**config.mk**
```make
export PLATFORM = asap7
export DESIGN_NAME = cook_timer_ctrl
export DESIGN_NICKNAME = d
export VERILOG_FILES = /design/src/rtl/cook_timer_ctrl_pkg.sv /design/src/rtl/bcd_mmss_down.sv /design/src/rtl/cook_timer_ctrl.sv
export SDC_FILE = /design/constraint.sdc
export NUM_CORES = 1
export LEC_CHECK = 0
export BUFFER_PORTS_ARGS = -buffer_cell BUFx2_ASAP7_75t_R
export CORE_UTILIZATION = 56
export CORNER = BC
export CTS_CLUSTER_SIZE = 25
export DETAILED_ROUTE_END_ITERATION = 8
export HOLD_SLACK_MARGIN = 3.0
export PLACE_DENSITY = 0.82
export RECOVER_POWER = 50
export SLEW_MARGIN = 10
export SYNTH_ARGS = -nofsm -noshare
export SYNTH_HDL_FRONTEND = slang
export SYNTH_HIERARCHICAL = 1
export SYNTH_MINIMUM_KEEP_SIZE = 0
export SYNTH_SLANG_ARGS = --single-unit
```
**constraint.sdc**
```tcl
# times in ps, capacitances in fF
create_clock -name clk -period 370 [get_ports clk]
set_input_delay 18.5 -clock clk [delete_from_list [all_inputs] [get_ports clk]]
set_output_delay 18.5 -clock clk [all_outputs]
set_load 2 [all_outputs]
```
**src/rtl/cook_timer_ctrl_pkg.sv**
```systemverilog
// ----------------------------------------------------------------------------
// cook_timer_ctrl_pkg
//   Shared definitions for the cook timer controller and its BCD mm:ss
//   down-counter.
//   - state_e       : controller FSM states with their fixed 2-bit codes
//   - ST_*          : the same codes as plain 2-bit constants
//   - bcd_t         : one 4-bit BCD digit
//   - SEC_TENS_WRAP : value the seconds-tens digit takes after a borrow (5)
//   - DIGIT_WRAP    : value any other digit takes after a borrow (9)
// ----------------------------------------------------------------------------
package cook_timer_ctrl_pkg;

    typedef enum logic [1:0] {
        IDLE  = 2'd0,
        COOK  = 2'd1,
        PAUSE = 2'd2,
        DONE  = 2'd3
    } state_e;

    localparam logic [1:0] ST_IDLE  = 2'd0;
    localparam logic [1:0] ST_COOK  = 2'd1;
    localparam logic [1:0] ST_PAUSE = 2'd2;
    localparam logic [1:0] ST_DONE  = 2'd3;

    typedef logic [3:0] bcd_t;

    localparam bcd_t SEC_TENS_WRAP = 4'd5;
    localparam bcd_t DIGIT_WRAP    = 4'd9;

    // Keypad codes 10-15 are not decimal digits.
    function automatic logic is_valid_digit(input bcd_t d);
        return (d <= DIGIT_WRAP);
    endfunction

endpackage

```
**src/rtl/bcd_mmss_down.sv**
```systemverilog
// ----------------------------------------------------------------------------
// bcd_mmss_down
//   Four-digit BCD mm:ss register with keypad shift-in and a one-second
//   down-count.
//   Ports:
//     clk, rst      : clock, asynchronous active-high reset
//     clr_i         : clear all digits to zero (highest priority)
//     load_i        : shift left one digit, digit_i enters at seconds units
//     digit_i       : BCD digit to shift in
//     dec_i         : subtract one second (ignored at 00:00)
//     time_bcd_o    : {min_tens, min_units, sec_tens, sec_units}
//     is_zero_o     : time is 00:00
//     is_one_o      : time is 00:01 (next decrement reaches zero)
// ----------------------------------------------------------------------------
module bcd_mmss_down
    import cook_timer_ctrl_pkg::*;
(
    input  logic        clk,
    input  logic        rst,
    input  logic        clr_i,
    input  logic        load_i,
    input  bcd_t        digit_i,
    input  logic        dec_i,
    output logic [15:0] time_bcd_o,
    output logic        is_zero_o,
    output logic        is_one_o
);

    bcd_t min_tens_q, min_units_q, sec_tens_q, sec_units_q;
    bcd_t min_tens_d, min_units_d, sec_tens_d, sec_units_d;

    assign time_bcd_o = {min_tens_q, min_units_q, sec_tens_q, sec_units_q};
    assign is_zero_o  = (time_bcd_o == 16'h0000);
    assign is_one_o   = (time_bcd_o == 16'h0001);

    // Borrow chain: each digit only borrows when all lower digits are zero.
    // Seconds above 59 (keyed in as 60-99) simply count down digit by digit;
    // the seconds-tens wrap to 5 only happens when seconds reach 00.
    always_comb begin
        min_tens_d  = min_tens_q;
        min_units_d = min_units_q;
        sec_tens_d  = sec_tens_q;
        sec_units_d = sec_units_q;
        if (clr_i) begin
            min_tens_d  = '0;
            min_units_d = '0;
            sec_tens_d  = '0;
            sec_units_d = '0;
        end else if (load_i) begin
            min_tens_d  = min_units_q;
            min_units_d = sec_tens_q;
            sec_tens_d  = sec_units_q;
            sec_units_d = digit_i;
        end else if (dec_i && !is_zero_o) begin
            if (sec_units_q != '0) begin
                sec_units_d = sec_units_q - 4'd1;
            end else begin
                sec_units_d = DIGIT_WRAP;
                if (sec_tens_q != '0) begin
                    sec_tens_d = sec_tens_q - 4'd1;
                end else begin
                    sec_tens_d = SEC_TENS_WRAP;
                    if (min_units_q != '0) begin
                        min_units_d = min_units_q - 4'd1;
                    end else begin
                        min_units_d = DIGIT_WRAP;
                        min_tens_d  = min_tens_q - 4'd1;
                    end
                end
            end
        end
    end

    always_ff @(posedge clk or posedge rst) begin
        if (rst) begin
            min_tens_q  <= '0;
            min_units_q <= '0;
            sec_tens_q  <= '0;
            sec_units_q <= '0;
        end else begin
            min_tens_q  <= min_tens_d;
            min_units_q <= min_units_d;
            sec_tens_q  <= sec_tens_d;
            sec_units_q <= sec_units_d;
        end
    end

endmodule

```
**src/rtl/cook_timer_ctrl.sv**
```systemverilog
// ----------------------------------------------------------------------------
// cook_timer_ctrl
//   Microwave cook-timer controller: keypad time entry, start/stop/clear
//   handling, door interlock and one-second countdown.
//   Ports:
//     clk, rst     : clock, asynchronous active-high reset
//     tick_1hz     : one-clk pulse per second
//     startn       : start request, active low
//     stopn        : stop/pause request, active low
//     clearn       : clear request, active low
//     door_closed  : 1 = door closed
//     key_valid    : qualifies key_digit for one clk
//     key_digit    : BCD keypad digit (10-15 ignored)
//     mag_on       : magnetron enable, drops combinationally on door open
//     timer_done   : high in DONE
//     time_bcd     : remaining time {m10, m1, s10, s1}, registered
//     state        : FSM state code, registered
// ----------------------------------------------------------------------------
module cook_timer_ctrl
    import cook_timer_ctrl_pkg::*;
(
    input  logic        clk,
    input  logic        rst,
    input  logic        tick_1hz,
    input  logic        startn,
    input  logic        stopn,
    input  logic        clearn,
    input  logic        door_closed,
    input  logic        key_valid,
    input  logic [3:0]  key_digit,
    output logic        mag_on,
    output logic        timer_done,
    output logic [15:0] time_bcd,
    output logic [1:0]  state
);

    state_e state_q, state_d;

    logic cnt_clr, cnt_load, cnt_dec;
    logic cnt_is_zero, cnt_is_one;

    bcd_mmss_down u_counter (
        .clk        (clk),
        .rst        (rst),
        .clr_i      (cnt_clr),
        .load_i     (cnt_load),
        .digit_i    (key_digit),
        .dec_i      (cnt_dec),
        .time_bcd_o (time_bcd),
        .is_zero_o  (cnt_is_zero),
        .is_one_o   (cnt_is_one)
    );

    // Request priority: clear > door open > stop > start > tick > key.
    // Requests with no meaning in the current state fall through to the
    // next lower one (e.g. a held start button in COOK does not mask ticks).
    always_comb begin
        state_d  = state_q;
        cnt_clr  = 1'b0;
        cnt_load = 1'b0;
        cnt_dec  = 1'b0;
        if (!clearn) begin
            state_d = IDLE;
            cnt_clr = 1'b1;
        end else begin
            unique case (state_q)
                IDLE: begin
                    if (!startn && door_closed && !cnt_is_zero) begin
                        state_d = COOK;
                    end else if (key_valid && is_valid_digit(key_digit)) begin
                        cnt_load = 1'b1;
                    end
                end
                COOK: begin
                    if (!door_closed || !stopn) begin
                        state_d = PAUSE;
                    end else if (tick_1hz) begin
                        cnt_dec = 1'b1;
                        if (cnt_is_one) begin
                            state_d = DONE;
                        end
                    end
                end
                PAUSE: begin
                    if (door_closed && stopn && !startn) begin
                        state_d = COOK;
                    end
                end
                DONE: begin
                    state_d = DONE;
                end
                default: begin
                    state_d = IDLE;
                end
            endcase
        end
    end

    always_ff @(posedge clk or posedge rst) begin
        if (rst) begin
            state_q <= IDLE;
        end else begin
            state_q <= state_d;
        end
    end

    // Derived from the asynchronously reset state register, so reset and
    // door opening both remove the magnetron without waiting for clk.
    assign mag_on     = (state_q == COOK) && door_closed;
    assign timer_done = (state_q == DONE);
    assign state      = state_q;

endmodule

```
## Word level (Yosys, flattened, before mapping)

Cells that the tools add are included.

| operators by class | value |
|---|---|
| $add $sub $neg | 4 |
| magnitude comparators | 1 |
| eq/ne operators | 12 |
| muxes and demuxes | 36 |
| reduce and logical (&&, ||, !) cells | 21 |

Operators with widths:

| kind | count |
|---|---|
| 4-bit 2-to-1 mux | 21 |
| 16-bit by 1-bit == test with 1-bit output, second input constant | 1 |
| 16-bit zero test | 1 |
| 4-bit by 1-bit subtractor with 4-bit output, second input constant | 4 |
| 3-bit != test, second input constant | 5 |
| 2-bit 2-to-1 mux | 6 |
| 4-bit nonzero test | 3 |
| 1-bit 2-to-1 mux | 8 |
| 4-bit != test, second input constant | 2 |
| 2-bit case mux with 4 select lines | 1 |
| 4-bit AND reduction | 2 |
| 1-bit logical AND | 7 |
| 2-bit == test, second input constant | 2 |
| 4-bit <= comparator, second input constant | 1 |
| 1-bit zero test | 4 |
| 3-bit by 1-bit != test with 1-bit output, second input constant | 1 |
| 3-bit AND reduction | 1 |
| 2-bit by 1-bit == test with 1-bit output, second input constant | 1 |
| 2-bit zero test | 1 |
| 2-bit AND reduction | 1 |
| 1-bit logical OR | 1 |

| storage, ports and cells | value |
|---|---|
| register bits | 18 |
| bits of input ports | 12 |
| output and inout bits | 20 |
| logic and storage cells | 79 |

## Longest topological paths before layout

| logic depth | value |
|---|---|
| word-level depth | 9 |
| mapped depth | 13 |
| mapped depth without buffers | 10 |

## By module

The synthesis kept the hierarchy.

Modules (own cells, without submodules):

| module | instances | cells an instance | area an instance (µm²) | seq. area each (µm²) |
|---|---|---|---|---|
| bcd_mmss_down | 1 | 149 | 18.254 | 6.065 |
| cook_timer_ctrl | 1 | 24 | 3.106 | 0.758 |

## Worst setup path after synthesis

OpenSTA, ideal clock, no wires.

| timing path | value |
|---|---|
| kind | flip-flop to flip-flop |
| start | reg u_counter.sec_units_q[0] |
| end | reg u_counter.sec_units_q[1] |
| setup time | 15.2 ps |
| data arrival time | 289.5 ps |
| required time | 354.8 ps |
| path slack | 65.4 ps |
| stages on the path, launching flop included | 12 |
| path buffers | 2 |
| clock period less this slack | 304.6 ps |
| cell sequence | DFFASRHQNx1 -> AND4x2 -> AND4x1 -> BUFx6f -> NOR2x1 -> AO211x2 -> NOR2x1 -> BUFx2 -> INVx1 -> OA211x2 -> OR4x1 -> OAI21x1 |

| between the ends | value |
|---|---|
| cells in the longest elaborated chain, start to end | 8 |
| elaborated cells on any way between the ends | 14 |
| classes of those cells | 1 x add/sub; 1 x eq/ne; 7 x mux; 5 x reduce/logical |

Ends and longest elaborated chain:

| element | line | source |
|---|---|---|
| start: declaration | bcd_mmss_down.sv:29 | `bcd_t min_tens_q, min_units_q, sec_tens_q, sec_units_q;` |
| start signal: assignment | bcd_mmss_down.sv:84 | `sec_units_q <= sec_units_d;` |
| 16-bit zero test (*) | bcd_mmss_down.sv:33 | `assign is_zero_o = (time_bcd_o == 16'h0000);` |
| net cnt_is_zero | cook_timer_ctrl.sv:40 | `logic cnt_is_zero, cnt_is_one;` |
| 1-bit zero test (*) | cook_timer_ctrl.sv:68 | `if (!startn && door_closed && !cnt_is_zero) begin` |
| 1-bit logical AND (*) | cook_timer_ctrl.sv:68 |  |
| 1-bit 2-to-1 mux (*) | cook_timer_ctrl.sv:68 |  |
| 1-bit 2-to-1 mux (*) | cook_timer_ctrl.sv:66 | `unique case (state_q)` |
| 1-bit 2-to-1 mux (*) | cook_timer_ctrl.sv:62 | `if (!clearn) begin` |
| net cnt_load | cook_timer_ctrl.sv:39 | `logic cnt_clr, cnt_load, cnt_dec;` |
| 4-bit 2-to-1 mux | bcd_mmss_down.sv:49 | `end else if (load_i) begin` |
| 4-bit 2-to-1 mux | bcd_mmss_down.sv:44 | `if (clr_i) begin` |

Mark *: on every way through the listed nets, which the timed path passes. The rest lies on a longest branch. The select of a mux whose other input is x is not followed.
A chain may end at the register's enable or synchronous reset.

## Worst setup path after layout

| timing path | value |
|---|---|
| start | reg u_counter.min_units_q[0] |
| end | reg u_counter.sec_units_q[1] |

| between the ends | value |
|---|---|
| cells in the longest elaborated chain, start to end | 8 |
| elaborated cells on any way between the ends | 10 |
| classes of those cells | 1 x eq/ne; 5 x mux; 4 x reduce/logical |

Ends and longest elaborated chain:

| element | line | source |
|---|---|---|
| start: declaration | bcd_mmss_down.sv:29 |  |
| start signal: assignment | bcd_mmss_down.sv:82 | `min_units_q <= min_units_d;` |
| 16-bit zero test (*) | bcd_mmss_down.sv:33 |  |
| net cnt_is_zero | cook_timer_ctrl.sv:40 |  |
| 1-bit zero test (*) | cook_timer_ctrl.sv:68 |  |
| 1-bit logical AND (*) | cook_timer_ctrl.sv:68 |  |
| 1-bit 2-to-1 mux (*) | cook_timer_ctrl.sv:68 |  |
| 1-bit 2-to-1 mux (*) | cook_timer_ctrl.sv:66 |  |
| 1-bit 2-to-1 mux (*) | cook_timer_ctrl.sv:62 |  |
| net cnt_load | cook_timer_ctrl.sv:39 |  |
| 4-bit 2-to-1 mux | bcd_mmss_down.sv:49 |  |
| 4-bit 2-to-1 mux | bcd_mmss_down.sv:44 |  |

Mark *: on every way through the listed nets, which the timed path passes. The rest lies on a longest branch.

==> flow_metrics.py <==
metrics = {
    "worst_setup_path": {
        "critPathArrivalTime_ps": 328,
        "critPathCaptureType": "flop",
        "path_class": "flop to flop",
        "slowest_delay_ps": 64,
        "slowest_stage": "DFFASRHQNx1",
        "path_cells": "AND4x2 -> AND4x1 -> NOR2x1 -> AO211x2 -> NOR2x1 -> INVx1 -> OA211x2 -> OR4x1 -> OAI21x1",
        "crit_path_start_kind": "flop",
        "worstPathRequired_ps": 390,
        "critPathMostFrequentCell": "NOR2x1",
        "crit_fanout": 10,
    },
    "floorplanning": {
        "ios": 32,
        "die_x_um": 8.18,
        "core-area_um2": 36.2,
        "start_util": 0.589,
        "num_rows": 22,
        "die_area_um2": 66.8,
        "die_h_um": 8.18,
    },
    "layout": {
        "final_nets": 231,
        "n_fill_cell": 198,
        "stdcell_count": 261,
        "syn_to_final_growth_pct": 17.5,
        "final_cell_area_um2": 25.1,
        "drive_gt1_frac": 0.313,
        "diodes": 0,
    },
    "pwr": {
        "fin_total_pwr_uw": 320,
        "leakagePower_nw": 12.5,
        "ir_drop_v": 0.00339,
        "pwr_density_cell_nw_per_um2": 12800,
    },
    "routing": {
        "detail-route-antenna-nets": 0,
        "wirelength_m2_um": 152,
        "finalWirelength_um": 423,
        "vias": 1728,
        "dr.pass1.iters": 4,
        "wl_m3_um": 209,
        "drc": 0,
        "wl_per_cell_um": 1.62,
        "drtIter0Drc": 64,
        "wl_m4_um": 45,
        "via_per_inst": 6.62,
    },
    "synthesis": {
        "synth_cells": 173,
        "yosys-top-cells-area": "DFFASRHQNx1 (32%), AO21x1 (7.4%), NAND2x1 (5.3%)",
        "synth_top_cell_by_area": "DFFASRHQNx1",
        "yosysWarnings": 33,
        "syn-cell-area_um2": 21.4,
        "synth-seq-cells": 18,
        "synth_top_area_share": 0.319,
        "ys_seq_area_frac": 0.319,
        "synth_area_per_cell_um2": 0.123,
        "yosys.cell_types.count": 35,
    },
    "clock_network": {
        "cts_setup_buffers": 0,
        "clock_sinks": 18,
        "hold_buffers": 4,
        "cts_resized": 0,
        "clk_pin_slew_ps": 22,
        "cts_buffers": 3,
        "root_buffer": "BUFx2",
        "clock_latency_ps": 33,
        "htreeDepth": 1,
        "cts_max_path_buffers": 2,
        "cts_tree": "done",
    },
    "grt": {
        "gr-total-overflow": 0,
        "grt_max_degree": 19,
        "grt_pass1_wl_um": 711,
        "track_usage": 0.0814,
        "grt_pass1_vias": 1551,
    },
    "timing": {
        "setup_viol": 0,
        "rsz0062_at_grt": "false",
        "setup_tns_ps": 0,
        "tightest_slew_ps": 100,
        "maxSlewViolCount": 0,
        "finalCriticalPeriod_ps": 308,
        "fin_skew_ps": 2.42,
        "fin_crit_sh": 0.831,
        "setup_ws_ps": 62.3,
        "slew_headroom": 0.686,
        "fmax_mhz": 3250,
        "finalHoldViolations": 0,
    },
    "placed_design": {
        "port_buffers": 31,
        "placed_cells": 254,
        "dpl_worst_slack_ps": 67.4,
        "routabilityCongestion": 0.506,
        "place_area_um2": 24.6,
        "hpwlAfterDp_um": 340,
    },
    "run": {
        "cap_viol_max_count": 0,
    },
    "worst_hold_path": {
        "hp-class": "input pin to asynchronous set/reset pin",
    },
    "status": {
        "status": "complete, no violations",
    },
}
-- flip-flops by register name, summed over array words and instances (netlist names) --
register,cells
state,2
u_counter/min_tens_q,4
u_counter/sec_units_q,4
u_counter/min_units_q,4
u_counter/sec_tens_q,4
-- cells in the mapped netlist, drive strengths merged --
cell and number:
AO21 18, OA21 2, AO211 2, AOI22 1
AOI21 5, AOI221 1, AO221 1, AND4 10
AO32 7, TIEHI 2, OR2 2, INV 25
AOI211 1, OA211 4, AND3 8, OAI21 9
NOR2 10, OR4 3, DFFASRHQN 18, NAND3 2
NAND2 14, BUF 12, OR3 6, AND2 9
AND5 1
-- cells in the final DEF, fill, tap and decap left out, drive strengths merged --
| cell | n |
|---|---|
| AOI21 | 5 |
| INV | 25 |
| OA211 | 4 |
| AO211 | 2 |
| TIEHI | 18 |
| AO221 | 1 |
| NAND2 | 14 |
| OAI21 | 9 |
| AND4 | 10 |
| AOI221 | 1 |
| NOR2 | 10 |
| OR4 | 3 |
| AND3 | 8 |
| AO21 | 18 |
| BUF | 40 |
| OR3 | 6 |
| DFFASRHQN | 18 |
| AND2 | 9 |
| AND5 | 1 |
| OA21 | 2 |
| AOI211 | 1 |
| AO32 | 7 |
| OR2 | 2 |
| AOI22 | 1 |
| NAND3 | 2 |
-- per-layer routing --
metal  vias to the layer above  GRT usage  share of wire
M3                         110      0.164           0.49
M7                           -          0              0
M1                         672          -              -
M2                         929      0.181           0.36
M6                           0          0              0
M4                          17     0.0241           0.11
M5                           0     0.0292          0.035
-- stage by stage --
step / hold slack [ps] / utilization
after floorplan: 5.39 / -
after global placement: 19.3 / 0.679
after detailed placement: 20.1 / 0.679
after CTS: 4.82 / 0.693
after global routing: 4.24 / 0.693
final: 4.58 / 0.693
-- report_power, final --
part	switching (mW)	internal, mW	leakage [nW]
logic	0.0927	0.0892	10.4
registers	0.0270	0.0784	1.93
clock network	0.0218	0.0111	0.130
-- area by class of cell --
class | count | area (um^2) | share of cell area
tie | 18 | 0.787 | 0.0314
multi-input combinational | 116 | 12.1 | 0.483
inverter | 25 | 1.14 | 0.0453
timing repair buffer | 37 | 2.73 | 0.109
clock buffer | 3 | 0.219 | 0.00871
sequential | 18 | 6.82 | 0.272
tap | 44 | 1.28 | 0.0511
-- worst paths after layout --
path,from,cells after the start,slack (ps),end
setup / recovery,u_counter/min_units_q[0],9,62,u_counter/sec_units_q[1]
hold / removal,rst,4,5,state[0]
setup reg to reg,u_counter/min_units_q[0],9,62,u_counter/sec_units_q[1]
hold reg to reg,u_counter/sec_units_q[1],2,57,u_counter/sec_units_q[1]
max in group asynchronous,rst,3,334,u_counter/sec_tens_q[2]
min in group clk,tick_1hz,3,7,state[1]
-- worst max-delay path: cells and delay by family, from the launching register on --
family,cells,cell delay (ps)
AO/OA/AOI/OAI,3,63
buffers and inverters,1,29
flip-flops,1,64
AND/OR/NAND/NOR,5,136
-- logic make-up after synthesis --
kind of cell / share of synthesized area
simple gates: 0.294
compound gates: 0.274
other cells: 0.00410
buf+inv: 0.109
flops: 0.319
Note: power is estimated with default switching activity, not from simulation.
